This design was run with modified .lib files in place of the original ASAP7 PDK's. Gate delays, capacitances and power were changed (see the excerpt below), so these are not the results of the original ASAP7. The PDK's .lef, .gds and wire RC files are unchanged.

`config.mk`:
```
export PLATFORM = asap7
export DESIGN_NAME = rv_alu_issue
export DESIGN_NICKNAME = d
export VERILOG_FILES = /design/src/rtl/rv_alu_pkg.sv /design/src/rtl/rv_alu_op_decode.sv /design/src/rtl/rv_alu_issue.sv
export SDC_FILE = /design/constraint.sdc
export NUM_CORES = 1
export LEC_CHECK = 0
export BC_NLDM_LIB_FILES = /design/modified/asap7sc7p5t_AO_RVT_FF_nldm_211120.lib /design/modified/asap7sc7p5t_INVBUF_RVT_FF_nldm_220122.lib /design/modified/asap7sc7p5t_OA_RVT_FF_nldm_211120.lib /design/modified/asap7sc7p5t_SIMPLE_RVT_FF_nldm_211120.lib /design/modified/asap7sc7p5t_SEQ_RVT_FF_nldm_220123.lib
export BUFFER_PORTS_ARGS = -buffer_cell BUFx2_ASAP7_75t_R
export CORE_MARGIN = 1.2
export CORE_UTILIZATION = 52
export CORNER = BC
export DETAILED_ROUTE_END_ITERATION = 10
export PLACE_DENSITY = 0.83
export SLEW_MARGIN = 20
export SYNTH_ARGS = -nofsm -noshare
export SYNTH_HDL_FRONTEND = slang
export SYNTH_HIERARCHICAL = 1
export SYNTH_MINIMUM_KEEP_SIZE = 0
export SYNTH_SLANG_ARGS = --single-unit
```
`constraint.sdc`:
```
# times in ps, capacitances in fF
create_clock -name clk_i -period 240 [get_ports clk_i]
set_input_delay 12 -clock clk_i [delete_from_list [all_inputs] [get_ports clk_i]]
set_output_delay 12 -clock clk_i [all_outputs]
set_load 1 [all_outputs]
```
`src/rtl/rv_alu_pkg.sv`:
```
// Shared definitions for the rv_alu issue stage: operation codes, branch
// conditions, ALU command-vector bit positions and issue FSM states.
package rv_alu_pkg;

  typedef enum logic [3:0] {
    OP_ADD     = 4'd0,
    OP_SUB     = 4'd1,
    OP_AND     = 4'd2,
    OP_OR      = 4'd3,
    OP_XOR     = 4'd4,
    OP_SLL     = 4'd5,
    OP_SRL     = 4'd6,
    OP_SRA     = 4'd7,
    OP_SLT     = 4'd8,
    OP_SLTU    = 4'd9,
    OP_MUL     = 4'd10,
    OP_MULH    = 4'd11,
    OP_MULHU   = 4'd12,
    OP_DIV     = 4'd13,
    OP_BR      = 4'd14,
    OP_ILLEGAL = 4'd15
  } op_e;

  typedef enum logic [2:0] {
    BR_EQ   = 3'd0,
    BR_NE   = 3'd1,
    BR_RSV2 = 3'd2,
    BR_RSV3 = 3'd3,
    BR_LT   = 3'd4,
    BR_GE   = 3'd5,
    BR_LTU  = 3'd6,
    BR_GEU  = 3'd7
  } brcond_e;

  // Command vector, MSB first:
  // {signed, addsub, mul, div, div_mod, cmp, negate_op2, and, xor,
  //  shift, shift_right, mul_high, signed_b}; div_mod (bit 8) is never set here.
  localparam int CMD_W       = 13;
  localparam int CMD_SIGNED  = 12;
  localparam int CMD_ADDSUB  = 11;
  localparam int CMD_MUL     = 10;
  localparam int CMD_DIV     = 9;
  localparam int CMD_CMP     = 7;
  localparam int CMD_NEGATE  = 6;
  localparam int CMD_AND     = 5;
  localparam int CMD_XOR     = 4;
  localparam int CMD_SHIFT   = 3;
  localparam int CMD_RIGHT   = 2;
  localparam int CMD_MULHIGH = 1;
  localparam int CMD_SIGNEDB = 0;

  typedef enum logic [2:0] {
    S_IDLE,
    S_ISSUE,
    S_WAIT,
    S_CMP,
    S_RESP
  } state_e;

  // Branch decision from the derived compare relations; reserved codes never take.
  function automatic logic br_resolve(input logic [2:0] bc, input logic eq,
                                      input logic lt, input logic ltu);
    case (bc)
      BR_EQ:   return eq;
      BR_NE:   return ~eq;
      BR_LT:   return lt;
      BR_GE:   return ~lt;
      BR_LTU:  return ltu;
      BR_GEU:  return ~ltu;
      default: return 1'b0;
    endcase
  endfunction

  function automatic logic br_reserved(input logic [2:0] bc);
    return (bc == BR_RSV2) || (bc == BR_RSV3);
  endfunction

endpackage

```
`src/rtl/rv_alu_op_decode.sv`:
```
// Combinational translation of a 4-bit op code into the rv_alu command vector.
module rv_alu_op_decode
  import rv_alu_pkg::*;
(
  input  logic [3:0]       op_i,
  output logic [CMD_W-1:0] cmd_o,
  output logic             illegal_o,
  output logic             is_cmp_o
);

  // Map each op to its command bits; compares carry no addsub so the ALU stays silent on we
  always_comb begin
    cmd_o     = '0;
    illegal_o = 1'b0;
    is_cmp_o  = 1'b0;
    case (op_i)
      OP_ADD:   cmd_o[CMD_ADDSUB] = 1'b1;
      OP_SUB: begin
        cmd_o[CMD_ADDSUB] = 1'b1;
        cmd_o[CMD_NEGATE] = 1'b1;
      end
      OP_AND:   cmd_o[CMD_AND] = 1'b1;
      OP_XOR:   cmd_o[CMD_XOR] = 1'b1;
      OP_OR: begin
        cmd_o[CMD_AND] = 1'b1;
        cmd_o[CMD_XOR] = 1'b1;
      end
      OP_SLL:   cmd_o[CMD_SHIFT] = 1'b1;
      OP_SRL: begin
        cmd_o[CMD_SHIFT] = 1'b1;
        cmd_o[CMD_RIGHT] = 1'b1;
      end
      OP_SRA: begin
        cmd_o[CMD_SHIFT]  = 1'b1;
        cmd_o[CMD_RIGHT]  = 1'b1;
        cmd_o[CMD_SIGNED] = 1'b1;
      end
      OP_MUL:   cmd_o[CMD_MUL] = 1'b1;
      OP_MULH: begin
        cmd_o[CMD_MUL]     = 1'b1;
        cmd_o[CMD_MULHIGH] = 1'b1;
        cmd_o[CMD_SIGNED]  = 1'b1;
        cmd_o[CMD_SIGNEDB] = 1'b1;
      end
      OP_MULHU: begin
        cmd_o[CMD_MUL]     = 1'b1;
        cmd_o[CMD_MULHIGH] = 1'b1;
      end
      OP_DIV:   cmd_o[CMD_DIV] = 1'b1;
      OP_SLT, OP_SLTU, OP_BR: begin
        cmd_o[CMD_CMP]    = 1'b1;
        cmd_o[CMD_NEGATE] = 1'b1;
        is_cmp_o          = 1'b1;
      end
      default:  illegal_o = 1'b1;
    endcase
  end

endmodule

```
`src/rtl/rv_alu_issue.sv`:
```
// Issue stage for rv_alu: accepts one decoded op, drives the ALU, waits out
// multi-cycle ops under a watchdog, resolves compares/branches and hands
// results to writeback.
module rv_alu_issue
  import rv_alu_pkg::*;
#(
  parameter int TIMEOUT = 64,
  parameter int CNT_W   = 7
) (
  input  logic        clk_i,
  input  logic        rst_i,
  input  logic        dec_valid_i,
  output logic        dec_ready_o,
  input  logic [3:0]  dec_op_i,
  input  logic [2:0]  dec_brcond_i,
  input  logic [31:0] dec_op1_i,
  input  logic [31:0] dec_op2_i,
  input  logic [4:0]  dec_rd_i,
  output logic        alu_valid_o,
  output logic [12:0] alu_cmd_o,
  output logic [31:0] alu_op1_o,
  output logic [31:0] alu_op2_o,
  input  logic [31:0] alu_result_i,
  input  logic        alu_we_i,
  input  logic        alu_wait_i,
  input  logic        alu_busy_i,
  input  logic        alu_cmp_eq_i,
  input  logic        alu_cmp_ug_i,
  input  logic        alu_cmp_sg_i,
  output logic        wb_valid_o,
  input  logic        wb_ready_i,
  output logic [4:0]  wb_rd_o,
  output logic [31:0] wb_data_o,
  output logic        br_valid_o,
  output logic        br_taken_o,
  output logic        err_o
);

  state_e           state_q, state_d;
  logic [CNT_W-1:0] cnt_q, cnt_d;
  logic             err_q, err_d;
  op_e              op_q;
  logic [2:0]       brcond_q;
  logic [4:0]       rd_q;
  logic [31:0]      op1_q, op2_q, res_q, res_d;
  logic [CMD_W-1:0] cmd_q, dec_cmd;
  logic             is_cmp_q, dec_illegal, dec_is_cmp;
  logic             cap_dec, cap_res, br_valid, br_taken;
  logic             lt, ltu, alu_active;

  rv_alu_op_decode u_op_decode (
    .op_i      (dec_op_i),
    .cmd_o     (dec_cmd),
    .illegal_o (dec_illegal),
    .is_cmp_o  (dec_is_cmp)
  );

  assign lt  = ~alu_cmp_sg_i & ~alu_cmp_eq_i;
  assign ltu = ~alu_cmp_ug_i & ~alu_cmp_eq_i;

  // Next state, watchdog, result capture and branch strobe
  always_comb begin
    state_d  = state_q;
    cnt_d    = cnt_q;
    err_d    = 1'b0;
    cap_dec  = 1'b0;
    cap_res  = 1'b0;
    res_d    = res_q;
    br_valid = 1'b0;
    br_taken = 1'b0;
    case (state_q)
      S_IDLE: begin
        if (dec_valid_i) begin
          cap_dec = 1'b1;
          if (dec_illegal) err_d = 1'b1;
          else             state_d = S_ISSUE;
        end
      end
      S_ISSUE: begin
        if (alu_we_i) begin
          cap_res = 1'b1;
          res_d   = alu_result_i;
          state_d = (rd_q == 5'd0) ? S_IDLE : S_RESP;
        end else if (is_cmp_q) begin
          state_d = S_CMP;
        end else if (alu_wait_i) begin
          cnt_d   = '0;
          state_d = S_WAIT;
        end else begin
          err_d   = 1'b1;
          state_d = S_IDLE;
        end
      end
      S_WAIT: begin
        if (alu_we_i) begin
          cap_res = 1'b1;
          res_d   = alu_result_i;
          state_d = (rd_q == 5'd0) ? S_IDLE : S_RESP;
        end else if (cnt_q == CNT_W'(TIMEOUT - 1)) begin
          err_d   = 1'b1;
          state_d = S_IDLE;
        end else begin
          cnt_d = cnt_q + CNT_W'(1);
        end
      end
      S_CMP: begin
        if (op_q == OP_BR) begin
          br_valid = 1'b1;
          br_taken = br_resolve(brcond_q, alu_cmp_eq_i, lt, ltu);
          err_d    = br_reserved(brcond_q);
          state_d  = S_IDLE;
        end else begin
          cap_res = 1'b1;
          res_d   = {31'b0, (op_q == OP_SLTU) ? ltu : lt};
          state_d = (rd_q == 5'd0) ? S_IDLE : S_RESP;
        end
      end
      S_RESP: begin
        if (wb_ready_i) state_d = S_IDLE;
      end
      default: state_d = S_IDLE;
    endcase
  end

  // Control state with asynchronous reset
  always_ff @(posedge clk_i or posedge rst_i) begin
    if (rst_i) begin
      state_q <= S_IDLE;
      cnt_q   <= '0;
      err_q   <= 1'b0;
    end else begin
      state_q <= state_d;
      cnt_q   <= cnt_d;
      err_q   <= err_d;
    end
  end

  // Operation and result holding registers; outputs are gated by state
  always_ff @(posedge clk_i) begin
    if (cap_dec) begin
      op_q     <= op_e'(dec_op_i);
      brcond_q <= dec_brcond_i;
      rd_q     <= dec_rd_i;
      op1_q    <= dec_op1_i;
      op2_q    <= dec_op2_i;
      cmd_q    <= dec_cmd;
      is_cmp_q <= dec_is_cmp;
    end
    if (cap_res) res_q <= res_d;
  end

  assign alu_active  = (state_q == S_ISSUE) || (state_q == S_WAIT) || (state_q == S_CMP);
  assign dec_ready_o = (state_q == S_IDLE) && !rst_i;
  assign alu_valid_o = (state_q == S_ISSUE);
  assign alu_cmd_o   = alu_active ? cmd_q : '0;
  assign alu_op1_o   = alu_active ? op1_q : '0;
  assign alu_op2_o   = alu_active ? op2_q : '0;
  assign wb_valid_o  = (state_q == S_RESP);
  assign wb_rd_o     = wb_valid_o ? rd_q : '0;
  assign wb_data_o   = wb_valid_o ? res_q : '0;
  assign br_valid_o  = br_valid;
  assign br_taken_o  = br_taken;
  assign err_o       = err_q;

  // A new command must only be launched into an idle ALU
  assert property (@(posedge clk_i) disable iff (rst_i) alu_valid_o |-> !alu_busy_i);

endmodule
```
`asap7_excerpts/config.mk`:
```
# Some lines of asap7/config.mk
# A value set with ?= is a default, which the design's own settings replace.
export DONT_USE_CELLS          = *x1p*_ASAP7* *xp*_ASAP7*
export DONT_USE_CELLS          += SDF* ICG*
export PLACE_DENSITY ?= 0.60
export MIN_ROUTING_LAYER       ?= M2
export MIN_CLK_ROUTING_LAYER   ?= M4
export MAX_ROUTING_LAYER       ?= M7
```
`asap7_excerpts/tech.lef`:
```
# Some lines of asap7/lef/asap7_tech_1x_201209.lef
LAYER M2
  TYPE ROUTING ;
  DIRECTION HORIZONTAL ;
  WIDTH 0.018 ;
  PITCH 0.045 0.036 ;
END M2
LAYER M3
  TYPE ROUTING ;
  DIRECTION VERTICAL ;
  PITCH 0.036 ;
  WIDTH 0.018 ;
END M3
LAYER M4
  TYPE ROUTING ;
  DIRECTION HORIZONTAL ;
  PITCH 0.048 ;
  WIDTH 0.024 ;
END M4
LAYER M5
  TYPE ROUTING ;
  DIRECTION VERTICAL ;
  PITCH 0.048 ;
  WIDTH 0.024 ;
END M5
LAYER M6
  TYPE ROUTING ;
  DIRECTION HORIZONTAL ;
  PITCH 0.064 ;
  WIDTH 0.032 ;
END M6
LAYER M7
  TYPE ROUTING ;
  DIRECTION VERTICAL ;
  PITCH 0.064 ;
  WIDTH 0.032 ;
  TYPE ROUTING ;
  DIRECTION VERTICAL ;
END M7
# Some lines of asap7/lef/asap7sc7p5t_28_R_1x_220121a.lef
SITE asap7sc7p5t
  CLASS CORE ;
  SIZE 0.054 BY 0.270 ;
END asap7sc7p5t
```
`asap7_excerpts/setRC.tcl`:
```
# Some lines of asap7/setRC.tcl
# kohm/um and fF/um, for estimates until the routed wires are extracted.
set_layer_rc -layer M2 -resistance 4.62311E-02 -capacitance 1.84542E-01
set_layer_rc -layer M3 -resistance 3.63251E-02 -capacitance 1.53955E-01
set_layer_rc -layer M4 -resistance 2.03083E-02 -capacitance 1.89434E-01
set_layer_rc -layer M5 -resistance 1.93005E-02 -capacitance 1.71593E-01
set_layer_rc -layer M6 -resistance 1.18619E-02 -capacitance 1.76146E-01
set_layer_rc -layer M7 -resistance 1.25311E-02 -capacitance 1.47030E-01
set_wire_rc -signal -resistance 3.23151E-02 -capacitance 1.73323E-01
set_wire_rc -clock -resistance 5.13971E-02 -capacitance 1.44549E-01
```
`asap7_excerpts/modified/cells.lib`:
```
/* Modified .lib (not the original ASAP7 values) */
/* An excerpt, not the whole library; the values are the modified ones that the flow read. It holds,
   for a selection of cell families, the type with the most instances after synthesis of run 1. Some
   cells of the worst setup path after synthesis of run 1 are included. Some of that path's arcs
   have their delay table, with only the index points near the path's slews and loads. Of an arc's
   conditions, only those that set its delay on the path are kept. Further tables are examples, with
   their first few index points only. All files have the units and conditions of the first.
   Everything else is left out. */
/* /design/modified/asap7sc7p5t_AO_RVT_FF_nldm_211120.lib (modified) */
library (asap7sc7p5t_AO_RVT_FF_nldm_211120) {
  delay_model : table_lookup;
  capacitive_load_unit (1,ff);
  leakage_power_unit : "1pW";
  time_unit : "1ps";
  voltage_unit : "1V";
  nom_voltage : 0.77;
  lu_table_template (delay_template_7x7_x1) {
    variable_1 : input_net_transition;
    variable_2 : total_output_net_capacitance;
  }
  power_lut_template (power_template_7x7_x1) {
    variable_1 : input_transition_time;
    variable_2 : total_output_net_capacitance;
  }
  cell (AO21x1_ASAP7_75t_R) {
    area : 0.08748;
    leakage_power () {
      value : 61.5113;
    }
    pin (Y) {
      direction : output;
      function : "(A1 * A2) + (B)";
      internal_power () {
        related_pin : "B";
        when : "(!A1 * !A2)";
        rise_power (power_template_7x7_x1) {
          index_1 ("5, 10, 20");
          index_2 ("0.72, 1.44, 2.88");
          values ( \
            "0.103387, 0.108251, 0.112469", \
            "0.0984231, 0.102425, 0.106791", \
            "0.0955164, 0.0991443, 0.103755" \
          );
        }
      }
    }
    pin (A1) {
      direction : input;
      capacitance : 0.706809;
      rise_capacitance : 0.706809;
      fall_capacitance : 0.697221;
    }
    pin (A2) {
      direction : input;
      capacitance : 0.722957;
      rise_capacitance : 0.722957;
      fall_capacitance : 0.722761;
    }
    pin (B) {
      direction : input;
      capacitance : 0.723288;
      rise_capacitance : 0.714573;
      fall_capacitance : 0.723288;
    }
  }
  cell (AO21x2_ASAP7_75t_R) {
    area : 0.10206;
    pin (Y) {
      direction : output;
      function : "(A1 * A2) + (B)";
      timing () {
        related_pin : "A2";
        timing_sense : positive_unate;
        timing_type : combinational;
        cell_fall (delay_template_7x7_x1) {
          index_1 ("5, 10, 20");
          index_2 ("1.44, 2.88");
          values ( \
            "16.2323, 18.6299", \
            "17.5195, 19.9178", \
            "20.4743, 22.8403" \
          );
        }
      }
    }
    pin (A1) {
      direction : input;
      capacitance : 0.706384;
      rise_capacitance : 0.706384;
      fall_capacitance : 0.698714;
    }
    pin (A2) {
      direction : input;
      capacitance : 0.724536;
      rise_capacitance : 0.724449;
      fall_capacitance : 0.724536;
    }
    pin (B) {
      direction : input;
      capacitance : 0.724825;
      rise_capacitance : 0.716622;
      fall_capacitance : 0.724825;
    }
  }
  cell (AOI221x1_ASAP7_75t_R) {
    area : 0.20412;
    pin (Y) {
      direction : output;
      function : "(!A1 * !B1 * !C) + (!A1 * !B2 * !C) + (!A2 * !B1 * !C) + (!A2 * !B2 * !C)";
      timing () {
        related_pin : "B1";
        timing_sense : negative_unate;
        timing_type : combinational;
        when : "(A1 * !A2 * B2 * !C)";
        cell_fall (delay_template_7x7_x1) {
          index_1 ("10, 20");
          index_2 ("5.76, 11.52");
          values ( \
            "31.2791, 53.5442", \
            "34.0139, 56.2993" \
          );
        }
      }
    }
    pin (A1) {
      direction : input;
      capacitance : 1.11226;
      rise_capacitance : 1.09281;
      fall_capacitance : 1.11226;
    }
    pin (A2) {
      direction : input;
      capacitance : 1.05987;
      rise_capacitance : 1.04849;
      fall_capacitance : 1.05987;
    }
    pin (B1) {
      direction : input;
      capacitance : 1.11499;
      rise_capacitance : 1.09721;
      fall_capacitance : 1.11499;
    }
    pin (B2) {
      direction : input;
      capacitance : 1.06841;
      rise_capacitance : 1.05786;
      fall_capacitance : 1.06841;
    }
    pin (C) {
      direction : input;
      capacitance : 1.08681;
      rise_capacitance : 1.08681;
      fall_capacitance : 1.08547;
    }
  }
}
/* /design/modified/asap7sc7p5t_INVBUF_RVT_FF_nldm_220122.lib (modified) */
library (asap7sc7p5t_INVBUF_RVT_FF_nldm_211120) {
  lu_table_template (delay_template_7x7_x1) {
    variable_1 : input_net_transition;
    variable_2 : total_output_net_capacitance;
  }
  cell (BUFx3_ASAP7_75t_R) {
    area : 0.08748;
    leakage_power () {
      value : 144.816;
    }
    pin (Y) {
      direction : output;
      function : "A";
    }
    pin (A) {
      direction : input;
      capacitance : 0.561746;
      rise_capacitance : 0.561626;
      fall_capacitance : 0.561746;
    }
  }
  cell (BUFx6f_ASAP7_75t_R) {
    area : 0.1458;
    pin (Y) {
      direction : output;
      function : "A";
      timing () {
        related_pin : "A";
        timing_sense : positive_unate;
        timing_type : combinational;
        cell_rise (delay_template_7x7_x1) {
          index_1 ("20, 40");
          index_2 ("5.76, 11.52");
          values ( \
            "23.2901, 27.2968", \
            "28.114, 32.2212" \
          );
        }
        cell_fall (delay_template_7x7_x1) {
          index_1 ("40, 80");
          index_2 ("5.76, 11.52, 23.04");
          values ( \
            "30.9483, 34.8336, 41.6206", \
            "39.6386, 43.8171, 50.8415" \
          );
        }
      }
    }
    pin (A) {
      direction : input;
      capacitance : 1.07986;
      rise_capacitance : 1.07986;
      fall_capacitance : 1.07699;
    }
  }
  cell (INVx1_ASAP7_75t_R) {
    area : 0.04374;
    leakage_power () {
      value : 24.4622;
    }
    pin (Y) {
      direction : output;
      function : "!A";
      timing () {
        related_pin : "A";
        timing_sense : negative_unate;
        timing_type : combinational;
        cell_rise (delay_template_7x7_x1) {
          index_1 ("5, 10, 20");
          index_2 ("0.72, 1.44, 2.88");
          values ( \
            "4.7877, 6.60815, 10.1729", \
            "6.15016, 8.15834, 11.707", \
            "8.0783, 10.7458, 14.9491" \
          );
        }
      }
    }
    pin (A) {
      direction : input;
      capacitance : 0.608507;
      rise_capacitance : 0.608473;
      fall_capacitance : 0.608507;
    }
  }
}
/* /design/modified/asap7sc7p5t_OA_RVT_FF_nldm_211120.lib (modified) */
library (asap7sc7p5t_OA_RVT_FF_nldm_211120) {
  lu_table_template (delay_template_7x7_x1) {
    variable_1 : input_net_transition;
    variable_2 : total_output_net_capacitance;
  }
  cell (OA21x2_ASAP7_75t_R) {
    area : 0.10206;
    leakage_power () {
      value : 62.7483;
    }
    pin (Y) {
      direction : output;
      function : "(A1 * B) + (A2 * B)";
      timing () {
        related_pin : "A1";
        timing_sense : positive_unate;
        timing_type : combinational;
        cell_rise (delay_template_7x7_x1) {
          index_1 ("5, 10");
          index_2 ("1.44, 2.88, 5.76");
          values ( \
            "14.0443, 16.3166, 20.209", \
            "15.3566, 17.6295, 21.5188" \
          );
        }
      }
    }
    pin (A1) {
      direction : input;
      capacitance : 0.711111;
      rise_capacitance : 0.701638;
      fall_capacitance : 0.711111;
    }
    pin (A2) {
      direction : input;
      capacitance : 0.745763;
      rise_capacitance : 0.745763;
      fall_capacitance : 0.745684;
    }
    pin (B) {
      direction : input;
      capacitance : 0.731769;
      rise_capacitance : 0.731769;
      fall_capacitance : 0.72364;
    }
  }
}
/* /design/modified/asap7sc7p5t_SIMPLE_RVT_FF_nldm_211120.lib (modified) */
library (asap7sc7p5t_SIMPLE_RVT_FF_nldm_250407) {
  lu_table_template (delay_template_7x7) {
    variable_1 : input_net_transition;
    variable_2 : total_output_net_capacitance;
  }
  power_lut_template (power_template_7x7) {
    variable_1 : input_transition_time;
    variable_2 : total_output_net_capacitance;
  }
  cell (AND3x1_ASAP7_75t_R) {
    area : 0.08748;
    cell_leakage_power : 58.6789;
    leakage_power () {
      value : 58.6789;
    }
    pin (Y) {
      direction : output;
      function : "(A * B * C)";
    }
    pin (A) {
      direction : input;
      capacitance : 0.627189;
      rise_capacitance : 0.626325;
      fall_capacitance : 0.627189;
    }
    pin (B) {
      direction : input;
      capacitance : 0.587949;
      rise_capacitance : 0.587949;
      fall_capacitance : 0.577225;
    }
    pin (C) {
      direction : input;
      capacitance : 0.6196;
      rise_capacitance : 0.6196;
      fall_capacitance : 0.608139;
    }
  }
  cell (AND3x4_ASAP7_75t_R) {
    area : 0.20412;
    pin (Y) {
      direction : output;
      function : "(A * B * C)";
      timing () {
        related_pin : "C";
        timing_sense : positive_unate;
        timing_type : combinational;
        cell_rise (delay_template_7x7) {
          index_1 ("10, 20, 40");
          index_2 ("2.88, 5.76");
          values ( \
            "22.7408, 25.8423", \
            "24.229, 27.3271", \
            "26.3484, 29.5092" \
          );
        }
      }
    }
    pin (A) {
      direction : input;
      capacitance : 1.04185;
      rise_capacitance : 1.0399;
      fall_capacitance : 1.04185;
    }
    pin (B) {
      direction : input;
      capacitance : 0.999082;
      rise_capacitance : 0.999082;
      fall_capacitance : 0.968093;
    }
    pin (C) {
      direction : input;
      capacitance : 1.03314;
      rise_capacitance : 1.03314;
      fall_capacitance : 1.00109;
    }
  }
  cell (NAND2x1_ASAP7_75t_R) {
    area : 0.08748;
    cell_leakage_power : 57.688;
    leakage_power () {
      value : 57.688;
    }
    pin (Y) {
      direction : output;
      function : "(!A) + (!B)";
      timing () {
        related_pin : "A";
        timing_sense : negative_unate;
        timing_type : combinational;
        cell_rise (delay_template_7x7) {
          index_1 ("5, 10, 20");
          index_2 ("0.72, 1.44");
          values ( \
            "9.84877, 12.3916", \
            "11.9304, 14.4884", \
            "15.6138, 18.6574" \
          );
        }
      }
    }
    pin (A) {
      direction : input;
      capacitance : 0.863184;
      rise_capacitance : 0.863184;
      fall_capacitance : 0.836248;
    }
    pin (B) {
      direction : input;
      capacitance : 0.86444;
      rise_capacitance : 0.863152;
      fall_capacitance : 0.86444;
    }
  }
  cell (NOR2x1_ASAP7_75t_R) {
    area : 0.08748;
    cell_leakage_power : 38.0745;
    leakage_power () {
      value : 38.0745;
    }
    pin (Y) {
      direction : output;
      function : "(!A * !B)";
      timing () {
        related_pin : "A";
        timing_sense : negative_unate;
        timing_type : combinational;
        cell_rise (delay_template_7x7) {
          index_1 ("5, 10");
          index_2 ("0.72, 1.44, 2.88");
          values ( \
            "9.12969, 11.6715, 16.6431", \
            "10.7696, 13.3926, 18.389" \
          );
        }
      }
      internal_power () {
        related_pin : "B";
        rise_power (power_template_7x7) {
          index_1 ("5, 10, 20");
          index_2 ("0.72, 1.44");
          values ( \
            "0.751782, 0.769156", \
            "0.732466, 0.746874", \
            "0.729053, 0.736363" \
          );
        }
      }
    }
    pin (A) {
      direction : input;
      capacitance : 0.91513;
      rise_capacitance : 0.88431;
      fall_capacitance : 0.91513;
    }
    pin (B) {
      direction : input;
      capacitance : 0.92752;
      rise_capacitance : 0.92752;
      fall_capacitance : 0.925873;
    }
  }
  cell (OR3x1_ASAP7_75t_R) {
    area : 0.08748;
    cell_leakage_power : 45.8682;
    leakage_power () {
      value : 45.8682;
    }
    pin (Y) {
      direction : output;
      function : "(A) + (B) + (C)";
      timing () {
        related_pin : "A";
        timing_sense : positive_unate;
        timing_type : combinational;
        cell_rise (delay_template_7x7) {
          index_1 ("5, 10");
          index_2 ("0.72, 1.44, 2.88");
          values ( \
            "8.68741, 10.4975, 13.8902", \
            "9.91121, 11.7236, 15.1229" \
          );
        }
      }
    }
    pin (A) {
      direction : input;
      capacitance : 0.496808;
      rise_capacitance : 0.496808;
      fall_capacitance : 0.495875;
    }
    pin (B) {
      direction : input;
      capacitance : 0.466022;
      rise_capacitance : 0.45711;
      fall_capacitance : 0.466022;
    }
    pin (C) {
      direction : input;
      capacitance : 0.491164;
      rise_capacitance : 0.481204;
      fall_capacitance : 0.491164;
    }
  }
  cell (TIEHIx1_ASAP7_75t_R) {
    area : 0.04374;
    cell_leakage_power : 0.67458;
    leakage_power () {
      value : 0.67458;
    }
    pin (H) {
      direction : output;
      function : "1";
    }
  }
  cell (XOR2x2_ASAP7_75t_R) {
    area : 0.16038;
    cell_leakage_power : 104.095;
    leakage_power () {
      value : 104.095;
    }
    pin (Y) {
      direction : output;
      function : "(A * !B) + (!A * B)";
      timing () {
        related_pin : "A";
        timing_sense : non_unate;
        timing_type : combinational;
        cell_rise (delay_template_7x7) {
          index_1 ("5, 10");
          index_2 ("1.44, 2.88, 5.76");
          values ( \
            "23.0015, 25.5757, 29.9579", \
            "24.4626, 27.0409, 31.4222" \
          );
        }
      }
    }
    pin (A) {
      direction : input;
      capacitance : 0.796661;
      rise_capacitance : 0.734975;
      fall_capacitance : 0.796661;
    }
    pin (B) {
      direction : input;
      capacitance : 0.865392;
      rise_capacitance : 0.865392;
      fall_capacitance : 0.86016;
    }
  }
}
/* /design/modified/asap7sc7p5t_SEQ_RVT_FF_nldm_220123.lib (modified) */
library (asap7sc7p5t_SEQ_RVT_FF_nldm_220123) {
  lu_table_template (delay_template_7x7) {
    variable_1 : input_net_transition;
    variable_2 : total_output_net_capacitance;
  }
  power_lut_template (passive_power_template_7x1) {
    variable_1 : input_transition_time;
  }
  cell (DFFASRHQNx1_ASAP7_75t_R) {
    area : 0.37908;
    pin (QN) {
      direction : output;
      function : "IQN";
      timing () {
        related_pin : "CLK";
        timing_sense : non_unate;
        timing_type : rising_edge;
        cell_rise (delay_template_7x7) {
          index_1 ("5, 10");
          index_2 ("1.44, 2.88");
          values ( \
            "32.7854, 37.5074", \
            "34.0208, 38.7451" \
          );
        }
      }
    }
    pin (CLK) {
      direction : input;
      capacitance : 0.553467;
      rise_capacitance : 0.553467;
      fall_capacitance : 0.553254;
    }
    pin (D) {
      direction : input;
      capacitance : 0.685772;
      rise_capacitance : 0.685772;
      fall_capacitance : 0.682562;
    }
    pin (RESETN) {
      direction : input;
      capacitance : 0.8832;
      rise_capacitance : 0.8832;
      fall_capacitance : 0.880333;
    }
    pin (SETN) {
      direction : input;
      capacitance : 1.28091;
      rise_capacitance : 1.27832;
      fall_capacitance : 1.28091;
    }
    ff (IQN,IQNN) {
      clear : "!SETN";
      clocked_on : "CLK";
      next_state : "!D";
      preset : "!RESETN";
    }
  }
  cell (DFFHQNx1_ASAP7_75t_R) {
    area : 0.2916;
    leakage_power () {
      value : 155.219;
    }
    pin (QN) {
      direction : output;
      function : "IQN";
    }
    pin (CLK) {
      direction : input;
      capacitance : 0.574211;
      rise_capacitance : 0.569194;
      fall_capacitance : 0.574211;
      internal_power () {
        when : "(!D * !QN)";
        fall_power (passive_power_template_7x1) {
          index_1 ("5, 10, 20");
          values ( \
            "0.978117, 0.970222, 0.963195" \
          );
        }
      }
    }
    pin (D) {
      direction : input;
      capacitance : 0.683485;
      rise_capacitance : 0.683485;
      fall_capacitance : 0.681182;
    }
    ff (IQN,IQNN) {
      clocked_on : "CLK";
      next_state : "!D";
    }
  }
}
```
(results with the modified .lib)
---- Word-level counts from Yosys, hierarchy flattened ----
Cells that the tools add are included.
word-level totals
  flip-flop bits (word level) ............. 132
  bits in latches ......................... 0
  bits in writable memories ............... 0
  memory bits (read-only) ................. 0
  input bits .............................. 118
  output and inout port bits .............. 120
  logic and storage cells ................. 141
  memories ................................ 0
operators by class
  $add $sub $neg .......................... 1
  $mul .................................... 0
  div/mod/pow operators ................... 0
  order comparisons ....................... 0
  eq/ne operators ......................... 39
  shifts and indexed selects .............. 0
  muxes and demuxes ....................... 57
  bitwise gates (word level) .............. 7
  reduce and logical (&&, ||, !) cells .... 26
operator list
  operator                                                         number
  32-bit two-way mux                                               5
  32-bit one-hot mux with 2 select lines                           1
  4-bit == test, second input constant                             9
  7-bit two-way mux                                                5
  1-bit two-way mux                                                29
  3-bit two-way mux                                                8
  4-bit by 3-bit == test with 1-bit output, second input constant  4
  3-bit == test, second input constant                             5
  3-bit one-hot mux with 5 select lines                            1
  15-bit OR reduction                                              1
  2-bit != test, second input constant                             7
  7-bit one-hot mux with 2 select lines                            1
  2-bit OR reduction                                               7
  13-bit two-way mux                                               1
  3-bit by 2-bit == test with 1-bit output, second input constant  4
  3-bit OR reduction                                               3
  4-bit by 2-bit == test with 1-bit output, second input constant  2
  4-bit AND reduction                                              2
  7-bit by 1-bit adder with 7-bit output, second input constant    1
  7-bit by 6-bit == test with 1-bit output, second input constant  1
  3-bit by 1-bit == test with 1-bit output, second input constant  2
  3-bit logical NOT                                                2
  2-bit by 1-bit != test with 1-bit output, second input constant  3
  1-bit one-hot mux with 6 select lines                            1
  16 further kinds                                                 25

---- Depth between registers and ports, before layout ----
Gate-level depths: netlist of run 1.
  depth in word-level cells ............... 6
  gate-level depth with buffers ........... 7
  depth with buffers taken out ............ 5

---- Modules after synthesis ----
Netlist of run 1, hierarchy kept.
modules (own cells, without submodules)
  module            times used  cells each  area an instance (µm²)  sequential area each (µm²)
  rv_alu_issue      1           673         86.605                  39.745
  rv_alu_op_decode  1           34          3.280                   0.000

---- Worst setup path before layout of run 1 ----
Ideal clock, no wire load.
  path type ............................... flip-flop to flip-flop
  start ................................... register state_q[2]
  end ..................................... register res_q[23]
  library setup time ...................... 5.7 ps
  arrival time ............................ 176.9 ps
  data required time ...................... 234.3 ps
  path slack .............................. 57.5 ps
  stages on the path, launching flop included .. 6
  clock period less this slack ............ 182.5 ps
  path through ............................ DFFASRHQNx1 -> BUFx6f -> AND3x4 -> AOI221x1 -> BUFx6f -> AO21x2
on the way
  cells in the longest elaborated chain, start to end .. 4
RTL lines
  item                                                                                                  line                 text
  start: declaration                                                                                    rv_alu_issue.sv:39   state_e state_q, state_d;
  start signal: assignment                                                                              rv_alu_issue.sv:132  state_q <= state_d;
  3-bit by 1-bit == test with 1-bit output or 3-bit by 2-bit == test with 1-bit output (tied branches)  rv_alu_issue.sv:71   case (state_q)
  2-bit OR reduction (no source line)                                                                   n/a
  1-bit one-hot mux with 2 select lines (tied with other cells)                                         rv_alu_issue.sv:71
  4-bit AND reduction (no source line)                                                                  n/a
  end signal: assignment                                                                                rv_alu_issue.sv:149  if (cap_res) res_q <= res_d;
  end: declaration                                                                                      rv_alu_issue.sv:45   logic [31:0] op1_q, op2_q, res_q, res_d;
Parallel ways exist; a longest one is shown, timed or not.
A chain may end at the register's enable or synchronous reset.

---- Worst setup path after layout of run 1 ----
  start ................................... register state_q[0]
  end ..................................... output port wb_data_o[4]
on the way
  cells in the longest elaborated chain, start to end .. 2
RTL lines
  item                line                 text
  3-bit == test       rv_alu_issue.sv:158  assign wb_valid_o = (state_q == S_RESP);
  32-bit two-way mux  rv_alu_issue.sv:160  assign wb_data_o = wb_valid_o ? res_q : '0;
  end: declaration    rv_alu_issue.sv:33   output logic [31:0] wb_data_o,
No other way between the ends.

---- The excerpt's cells in the synthesized netlist of run 1 ----
cells by type
  cell type         number  total area (µm²)
  NOR2x1            210     18.371
  AO21x1            130     11.372
  DFFHQNx1          122     35.575
  INVx1             62      2.712
  AND3x1            38      3.324
  BUFx3             22      1.925
  BUFx6f            12      1.750
  DFFASRHQNx1       11      4.170
  OA21x2            9       0.919
  NAND2x1           7       0.612
  OR3x1             6       0.525
  AND3x4            2       0.408
  AOI221x1          1       0.204
  XOR2x2            1       0.160
  AO21x2            1       0.102
  TIEHIx1           1       0.044
  other types (24)  72      7.713
  all cells         707     89.886

---- Slew, load and delay along the worst setup path after synthesis of run 1 ----
Ideal clock, no wire load.
launch
  path type ............................... flip-flop to flip-flop
  launch clock arrival .................... 0.0 ps
arc by arc
  cell type    pins       transitions   input slew (ps)  fanout  load capacitance (fF)  cell delay (ps)
  DFFASRHQNx1  CLK -> QN  rise -> rise  0.0              4       2.76                   35.9
  BUFx6f       A -> Y     rise -> rise  21.6             10      6.70                   24.3
  AND3x4       C -> Y     rise -> rise  14.3             3       2.73                   23.2
  AOI221x1     B1 -> Y    rise -> fall  10.8             7       6.81                   35.6
  BUFx6f       A -> Y     fall -> fall  69.4             10      8.58                   39.3
  AO21x2       A2 -> Y    fall -> fall  17.5             1       0.68                   18.5
at the end point
  arrival time ............................ 176.9 ps
  data required time ...................... 234.3 ps
  path slack .............................. 57.5 ps

(results with the modified .lib)
==> run_results.csv, run 1 <==
group,metric,value,unit
drt,drt-total-wl,3673,um
floorplanning,start_util,53.07,%
pwr,ir_drop,14150,uV
floorplanning,die_height,15.55,um
pwr,pwr-share-seq,39.2,%
drt,vias_per_cell,6.728,
worst_setup_path,criticalPathCategory,"flip-flop to primary output",
pwr,clkPwrFrac,14.3,%
sta,maxSlewHeadroom,70.49,%
sta,fmax,3.739,GHz
synth,synthArstFlopShare,8.271,%
sta,worst_pin_slew,94.43,ps
placement,io_buffers,236,
clocking,cts_root_buf,"BUFx4",
sta,final.period_utilization,111.4,%
layout,fin_nets,1511,
layout,drive_gt1_share,59.53,%
worst_setup_path,end_kind,"primary output",
sta,drv_slew,0,
floorplanning,fp-row-count,48,
synth,synth_flop_cell,"DFFHQNx1",
global_routing,grt.total_usage,12.46,%
synth,yosysSeqAreaShare,44.22,%
sta,holdWs,3.018,ps
placement,dp_hpwl,1453,um
layout,area_delta_synth_final,72.55,%
sta,setup_viol_count_final,117,
synth,synth_area,89.89,um^2
synth,synth_most_common_cell,"NOR2x1",
drt,postRouteAntennaNets,0,
sta,hold_viol_final,0,
pwr,pwr_density_cell,42350,nW/um^2
global_routing,grt_pass1_vias,7861,
drt,wl_per_cell,2.445,um
worst_setup_path,crit_fanout,9,
pwr,sw_frac_of_total,33.04,%
sta,skew,5.004,ps
placement,place.gp.congestion,0.5645,
synth,synth.distinct_cells,40,
pwr,p_comb_share,46.5,%
floorplanning,die_w,15.55,um
worst_setup_path,crit_arrival,255,ps
layout,stdcell_count,1502,
global_routing,overflow,0,
clocking,path_clk_slew,19,ps
drt,first_iter_violations,212,
synth,syn_area_per_cell,0.1271,um^2
drt,drtPass1Iterations,4,
pwr,p_switching,2.170,mW
synth,synth_commonest_cells,"210 x NOR2x1, 130 x AO21x1, 122 x DFFHQNx1, 62 x INVx1, 38 x AND3x1",
drt,num_vias,10105,
synth,synth.ff_latch_count,133,
synth,syn_inst,707,
synth,ys_warn_count,33,
synth,synth_top_cell_by_area,"DFFHQNx1",
sta,grt_setup_unrepaired,"true",
run_status,violations,"setup timing",
clocking,clock_latency,83,ps
drt,drc,0,
worst_setup_path,crit_required,228,ps
clocking,htree_levels,4,
synth,synth_top_area_share,39.58,%
run_status,status,"finished with violations",
sta,final_critical_path_setup_slack,-27.47,ps
global_routing,grt_first_pass_wirelength,3882,um
run,max_cap_violations,0,
sta,post-route-min-period,267.5,ps
clocking,clockBufferDepth,2,
floorplanning,io_pins,238,
clocking,cts_tree,"done",
synth,synth_area_leaders,"DFFHQNx1 40%, NOR2x1 20%, AO21x1 13%, DFFASRHQNx1 4.6%, AND3x1 3.7%",
clocking,clkSinkCount,133,
floorplanning,die_area,241.7,um^2
pwr,p_int,4.398,mW
clocking,numCtsBuffers,17,
global_routing,grt_max_degree,34,
worst_setup_path,reg2reg_slack,-2,ps
worst_setup_path,worstSetupStartpointType,"flip-flop",
layout,antenna_cells,0,
placement,placedCellCount,1015,
floorplanning,core,169.4,um^2
pwr,p_leak,98.18,nW
min_path,hold_class,"input pin to async pin",
metal layers:
metal  track usage (%)  vias up  wire, um
M7                   0        -         8
M6                   0        4         0
M5               4.898        4       231
M4               4.688      217       417
M3               26.55     1045      2009
M2               24.47     5198      1005
M1                   -     3637         -
worst paths after layout:
check                             from           end  cells past startpoint
setup / recovery            state_q[0]  wb_data_o[4]                      6
hold reg to reg               res_q[0]      res_q[0]                      1
setup reg to reg            state_q[2]     res_q[19]                      9
hold / removal                   rst_i      cnt_q[5]                      5
min in group clk_i         dec_valid_i    state_q[0]                      5
max in group asynchronous        rst_i      cnt_q[6]                      5
state kept, by name (all words and copies together), names as in the netlist:
| name | flops |
|---|---|
| brcond_q | 3 |
| cmd_q | 13 |
| cnt_q | 7 |
| err_o | 1 |
| is_cmp_q | 1 |
| op1_q | 32 |
| op2_q | 32 |
| op_q | 4 |
| rd_q | 5 |
| res_q | 32 |
| state_q | 3 |
through the flow:
step                      total power [mW]  setup TNS, ps  setup WS, ps  cell area [um^2]  util, %
after global routing                 6.668          -3221        -33.45             155.1    91.58
after global placement               4.432              0         22.09             107.4    63.42
after detailed placement             4.453              0         21.25             107.4    63.42
after floorplan                      4.073              0         57.48             90.32        -
final                                6.568          -2402        -27.47             155.1    91.58
after CTS                            5.931          -1665        -18.09             135.6    80.09
worst max-delay path, cell delays in order, from the launching register on:
cell         delay, ps
DFFASRHQNx1         42
NAND2x2             22
BUFx3               25
OR2x6               19
BUFx12f             24
NOR2x1              12
BUFx2               24
logic make-up (layout without fill, tap and decap cells):
group                  after synthesis  after routing  synth area share, %
other                                2             12              0.09732
AO/OA/AOI/OAI                      159            159                16.63
buffers and inverters              117            805                9.213
flip-flops                         133            133                44.22
AND/OR/NAND/NOR                    295            296                29.67
XOR/XNOR                             1              1               0.1784
layout make-up:
type / count / area, um^2
repair buffers: 710 / 58.68
multi-input cells: 456 / 45.53
flip-flops and latches: 133 / 39.75
fillers: 416 / 14.26
clock buffers: 19 / 3.601
inverters: 63 / 2.799
well taps: 96 / 2.799
clock inverters: 13 / 1.414
tie cells: 12 / 0.5249
layout by cell type, fill, tap and decap left out, drive strengths merged, types with 3 or more instances in the layout:
master,synthesis,routed
OAI22,3,3
NAND2,7,8
AND4,7,7
AO21,131,131
OR4,4,4
AND2,10,10
NOR2,210,210
OR3,7,7
DFFASRHQN,11,11
OR2,4,4
BUF,54,729
OA21,9,9
AND3,40,40
OAI21,3,3
DFFHQN,122,122
AND5,4,4
INV,63,75
TIEHI,1,11
AOI21,4,4
timing repair:
| item | CTS | global route |
|---|---|---|
| hold buffers | 218 | 191 |
| gates resized for setup | 119 | 86 |
| hold endpoints to repair | 139 | 125 |
| endpoints found under the setup margin | 116 | 219 |
| pin swaps | 6 | 3 |
| setup buffers | 25 | 7 |
| cloned | 9 | 5 |
power by group through the flow:
stage | clock [mW] | sequential [mW] | combinational [mW]
6_report | 0.936 | 2.58 | 3.06
5_1_grt | 0.954 | 2.59 | 3.13
4_1_cts | 0.921 | 2.48 | 2.53
3_5_place_dp | 0 | 2.52 | 1.93
3_3_place_gp | 0 | 2.52 | 1.91
2_1_floorplan | 0 | 2.47 | 1.60
No activity file was read; power rests on OpenSTA's default activity.
==> run 2, diff against run 1 <==
- CORE_ASPECT_RATIO: default -> 2
- RECOVER_POWER: default -> 25
(results with the modified .lib)
==> run 2 against run 1 <==
  * The run still ends with setup timing unresolved
  * Flip-flop and latch count stayed put
  * Routed wire length is 12% lower
  * Die area is 1.6% higher
  * Cell count hardly changed
==> run_results.csv, run 2 (same netlist as run 1, synthesis figures left out) <==
group,metric,value,unit
sta,skew,4.470,ps
clocking,clkSinkCount,133,
sta,hold_viol_final,0,
layout,antenna_cells,0,
sta,post-route-min-period,264.7,ps
drt,wl_m3,1799,um
drt,route.m4.wl,350,um
clocking,clockBufferDepth,2,
placement,placed_cell_area,108.2,um^2
pwr,total_power,6.127,mW
global_routing,grt_first_pass_wirelength,3659,um
placement,dp_hpwl,1510,um
layout,drive_gt1_share,54.36,%
worst_setup_path,crit_required,228,ps
drt,drc,0,
sta,grt_setup_unrepaired,"true",
sta,holdWs,1.473,ps
drt,postRouteAntennaNets,0,
layout,fin_nets,1470,
min_path,min_from,"dec_op1_i[6]",
clocking,cts_root_buf,"BUFx4",
global_routing,grt_max_degree,52,
drt,top_layer_used,"M5",
min_path,holdPathEnd,"op1_q[6]",
floorplanning,core,169.5,um^2
global_routing,grt.total_usage,11.49,%
layout,finish.utilization,86.76,%
run,max_cap_violations,0,
clocking,htree_levels,4,
layout,n_fill_cell,568,
layout,multi_input_area,42.38,um^2
floorplanning,io_pins,238,
floorplanning,die_area,245.5,um^2
drt,first_iter_violations,151,
drt,num_vias,9453,
pwr,ir_drop,12890,uV
global_routing,grt_pass1_vias,7804,
global_routing,overflow,0,
layout,area_delta_synth_final,63.63,%
drt,drt-total-wl,3239,um
worst_setup_path,r2r-end,"res_q[21]",
layout,final_common_cell,"BUFx2",
clocking,numCtsBuffers,17,
sta,fmax,3.779,GHz
worst_setup_path,r2r-start,"state_q[2]",
worst_setup_path,timing.reg2reg.worst_path_depth,9,
worst_setup_path,end_kind,"primary output",
floorplanning,start_util,53.02,%
worst_setup_path,crit_arrival,253,ps
clocking,cts_tree,"done",
layout,stdcell_count,1501,
floorplanning,fp-row-count,68,
pwr,p_leak,89.45,nW
sta,final_critical_path_setup_slack,-24.65,ps
min_path,whs_path_depth,5,
worst_setup_path,worstSetupStartpointType,"flip-flop",
min_path,hold_class,"input pin to flip-flop",
drt,drtPass1Iterations,4,
sta,setup_viol_count_final,134,
drt,wl_per_cell,2.158,um
floorplanning,die_w,11.70,um
placement,placedCellCount,1051,
worst_setup_path,criticalPathCategory,"flip-flop to primary output",
clocking,clock_latency,81,ps
pwr,pwr_density_cell,41660,nW/um^2
layout,final_cell_mix,"594 x BUFx2, 207 x NOR2x1, 130 x AO21x1",
sta,drv_slew,0,
sta,worst_pin_slew,86.47,ps
floorplanning,die_height,20.99,um
layout,seqCellArea,39.75,um^2
run_status,status,"finished with violations",
sta,maxSlewHeadroom,72.98,%
sta,final.period_utilization,110.3,%
placement,place.gp.congestion,0.5599,
layout,reg_top3,"op1_q x32, op2_q x32, res_q x32",
run_status,violations,"setup timing",
layout,fin_area,147.1,um^2
drt,wl_m2,878,um
worst_setup_path,crit_fanout,11,
worst_setup_path,worstSetupStartpoint,"state_q[2]",
worst_setup_path,reg2reg_slack,-5,ps
placement,io_buffers,236,
drt,vias_per_cell,6.298,
clocking,path_clk_slew,17,ps
## run 2: changes by cell type in the layout (fill, tap and decap cells not counted), sizes merged
cell	previous run	this run
BUF	729	688
CKINVDC	1	0
OR2	4	5
INV	75	76
NAND2	8	7
## run 2: worst max-delay path by stage
stage / slack, ps / endpoint / depth (start not counted)
floorplan: 57 / res_q[23] / 5
global placement: 33 / alu_op2_o[11] / 5
detailed placement: 31 / alu_op2_o[2] / 5
CTS: -16 / alu_cmd_o[11] / 5
global route: -33 / alu_op2_o[5] / 6
finish: -25 / alu_op2_o[5] / 6
## run 2: layout make-up
type | instances | area share (%)
Inverter | 63 | 1.923
Tap cell | 136 | 2.696
Tie cell | 12 | 0.3569
Multi-Input combinational cell | 456 | 28.82
Clock inverter | 13 | 0.8228
Timing Repair Buffer | 669 | 35.91
Sequential cell | 133 | 27.02
Clock buffer | 19 | 2.448
## run 2: critical path, cell delays in order (launching register included)
cell and delay, ps:
DFFASRHQNx1 39, BUFx6f 25, NAND2x2 18, BUFx3 26
BUFx12f 20, NOR2x1 14, BUFx2 24
## run 2: metal layers
metal | vias up | track usage, %
M3 | 820 | 26.49
M5 | 0 | 4.199
M4 | 189 | 4.496
M1 | 3555 | -
M6 | 0 | 0
M2 | 4889 | 20.17
M7 | - | 0
## run 2: report_power, final
group / internal (mW) / switching [mW]
Combinational: 1.50 / 1.20
Sequential: 2.14 / 0.366
Clock: 0.534 / 0.389
Total: 4.17 / 1.95
## run 2: stage by stage
stage,setup TNS (ps),worst slack (ps)
floorplan,0,57.48
global placement,0,33.34
detailed placement,0,31.14
CTS,-1197,-15.51
global route,-2861,-32.77
finish,-2092,-24.65
## run 2: repair_timing
action,4_1_cts,5_1_grt
pin swaps,1,3
endpoints found under the setup margin,116,125
resized for setup,12,70
setup buffers,8,15
hold buffers,221,167
gates cloned,0,8
hold endpoints to repair,139,105
==> run 3, diff against run 2 <==
- CORE_MARGIN: 1.2 -> default
(results with the modified .lib)
==> run 3 against run 2 <==
  * The flow still finishes with violations (setup timing)
  * Flip-flop and latch count unchanged
  * Core utilization is 5.7 points higher
  * Cell count rose by 1.2%
  * Setup slack lost 1.5 ps
  * Critical path depth unchanged
  * Clock power down 2%
  * Maximum frequency decreased by 0.58%
  * Clock skew is essentially flat
  * Largest cell class unchanged
==> run_results.csv, run 3 (same netlist as run 1, synthesis figures left out) <==
group,metric,value,unit
placement,placedCellCount,1058,
worst_setup_path,cpMaxStageDelayCell,"DFFASRHQNx1",
pwr,total_power,6.697,mW
floorplanning,io_pins,238,
floorplanning,start_util,53.02,%
global_routing,grt_max_degree,57,
global_routing,grt_pass1_vias,8084,
sta,holdWs,0.9057,ps
floorplanning,die_height,20.59,um
worst_setup_path,path_cells,"BUFx6f -> NAND2x2 -> BUFx12f -> BUFx12f -> NOR2x2 -> BUFx3",
min_path,hold_class,"input pin to flip-flop",
sta,post-route-min-period,266.2,ps
run_status,violations,"setup timing",
floorplanning,die_w,11.30,um
drt,top_layer_used,"M5",
drt,wl_per_cell,2.467,um
worst_setup_path,worstSetupStartpointType,"flip-flop",
sta,maxSlewHeadroom,72.31,%
worst_setup_path,max_stage_delay,38,ps
layout,fin_nets,1488,
clocking,clock_latency,82,ps
clocking,numCtsBuffers,17,
floorplanning,core,169.5,um^2
run_status,status,"finished with violations",
clocking,path_clk_slew,17,ps
sta,drv_slew,0,
drt,drt-total-wl,3748,um
layout,area_delta_synth_final,74.35,%
drt,wl_m2,989,um
sta,worst_pin_slew,88.60,ps
sta,skew,4.420,ps
layout,finish.utilization,92.44,%
drt,route.m4.wl,404,um
sta,grt_setup_unrepaired,"true",
placement,dp_hpwl,1498,um
floorplanning,fp-row-count,68,
worst_setup_path,end_kind,"primary output",
global_routing,grt.total_usage,13.38,%
layout,stdcell_count,1519,
floorplanning,die_area,232.6,um^2
drt,vias_per_cell,6.571,
sta,final.period_utilization,110.9,%
clocking,htree_levels,4,
layout,final_cell_mix,"522 x BUFx2, 130 x AO21x1, 122 x DFFHQNx1",
drt,num_vias,9982,
sta,fmax,3.757,GHz
pwr,ir_drop,15730,uV
placement,io_buffers,236,
clocking,clkSinkCount,133,
worst_setup_path,criticalPathCategory,"flip-flop to primary output",
clocking,cts_root_buf,"BUFx4",
layout,reg_top3,"op1_q x32, op2_q x32, res_q x32",
global_routing,overflow,0,
sta,hold_viol_final,0,
pwr,pwr_density_cell,42730,nW/um^2
drt,drtPass1Iterations,4,
layout,antenna_cells,0,
clocking,cts_tree,"done",
layout,drive_gt1_share,61.17,%
worst_setup_path,crit_required,228,ps
layout,n_fill_cell,426,
worst_setup_path,crit_fanout,7,
run,max_cap_violations,0,
sta,final_critical_path_setup_slack,-26.20,ps
worst_setup_path,critPathMostFrequentCell,"BUFx12f",
drt,first_iter_violations,290,
drt,postRouteAntennaNets,0,
global_routing,grt_first_pass_wirelength,3936,um
layout,final_common_cell,"BUFx2",
drt,drc,0,
clocking,clockBufferDepth,2,
drt,wl_m3,2049,um
worst_setup_path,crit_arrival,254,ps
pwr,p_leak,99.19,nW
placement,place.gp.congestion,0.5515,
sta,setup_viol_count_final,121,
-- run 3: changes by cell type in the layout (fill, tap and decap cells not counted), moves of 4 or more --
cell | previous run | this run
NOR2x1 | 207 | 121
NOR2x2 | 3 | 89
BUFx2 | 594 | 522
BUFx3 | 47 | 115
BUFx6f | 11 | 27
BUFx12f | 12 | 19
INVx6 | 5 | 0
INVx2 | 0 | 4
INVx4 | 4 | 8
-- run 3: what timing repair did --
action	4_1_cts	5_1_grt
setup buffers	10	16
hold buffers	223	170
setup endpoints to repair	116	111
hold endpoints to repair	139	117
cloned	8	3
pin swaps	3	3
gates resized for setup	143	137
-- run 3: stage by stage --
step	setup TNS, ps	setup WS (ps)	area (um^2)
2_1_floorplan	0	57.48	90.32
3_3_place_gp	0	31.14	108.8
3_5_place_dp	0	29.93	108.8
4_1_cts	-1379	-18.32	136.7
5_1_grt	-2888	-33.98	156.7
6_report	-2102	-26.20	156.7
-- run 3: path summary, 6_finish.rpt --
| kind | start | end | slack [ps] | cells past startpoint |
|---|---|---|---|---|
| min in group asynchronous | rst_i | cnt_q[6] | 5 | 5 |
| min reg2reg | res_q[0] | res_q[0] | 37 | 1 |
| max in group asynchronous | rst_i | state_q[1] | 218 | 5 |
| max | state_q[2] | alu_op2_o[8] | -26 | 6 |
| min | dec_op1_i[20] | op1_q[20] | 0.9 | 5 |
| max reg2reg | state_q[0] | op1_q[28] | -14 | 7 |
-- run 3: power by group --
group | total, mW | internal [mW] | switching (mW) | leakage (nW)
clock network | 0.906 | 0.525 | 0.381 | 4.28
logic | 3.18 | 1.79 | 1.39 | 73.8
registers | 2.62 | 2.14 | 0.473 | 21.1
total | 6.70 | 4.46 | 2.24 | 99.2
-- run 3: cell type report --
cell class	instances	area, um^2	area share [%]
multi-input cells	456	47.36	30.22
tie cells	12	0.5249	0.3349
flip-flops and latches	133	39.75	25.36
repair buffers	687	57.68	36.80
well taps	136	3.966	2.530
inverters	63	2.872	1.833
clock inverters	13	0.9769	0.6233
clock buffers	19	3.601	2.298
-- run 3: worst max-delay path, delay by kind of cell, from the launching register on --
kind / cells / cell delay (ps)
AND/OR/NAND/NOR: 2 / 31
buffers and inverters: 4 / 97
flip-flops: 1 / 38
-- run 3: per-layer routing --
layer	up-vias	track usage [%]
M1	3591	-
M2	5140	23.32
M3	1010	30.21
M4	241	4.917
M5	0	6.163
M6	0	0
M7	-	0
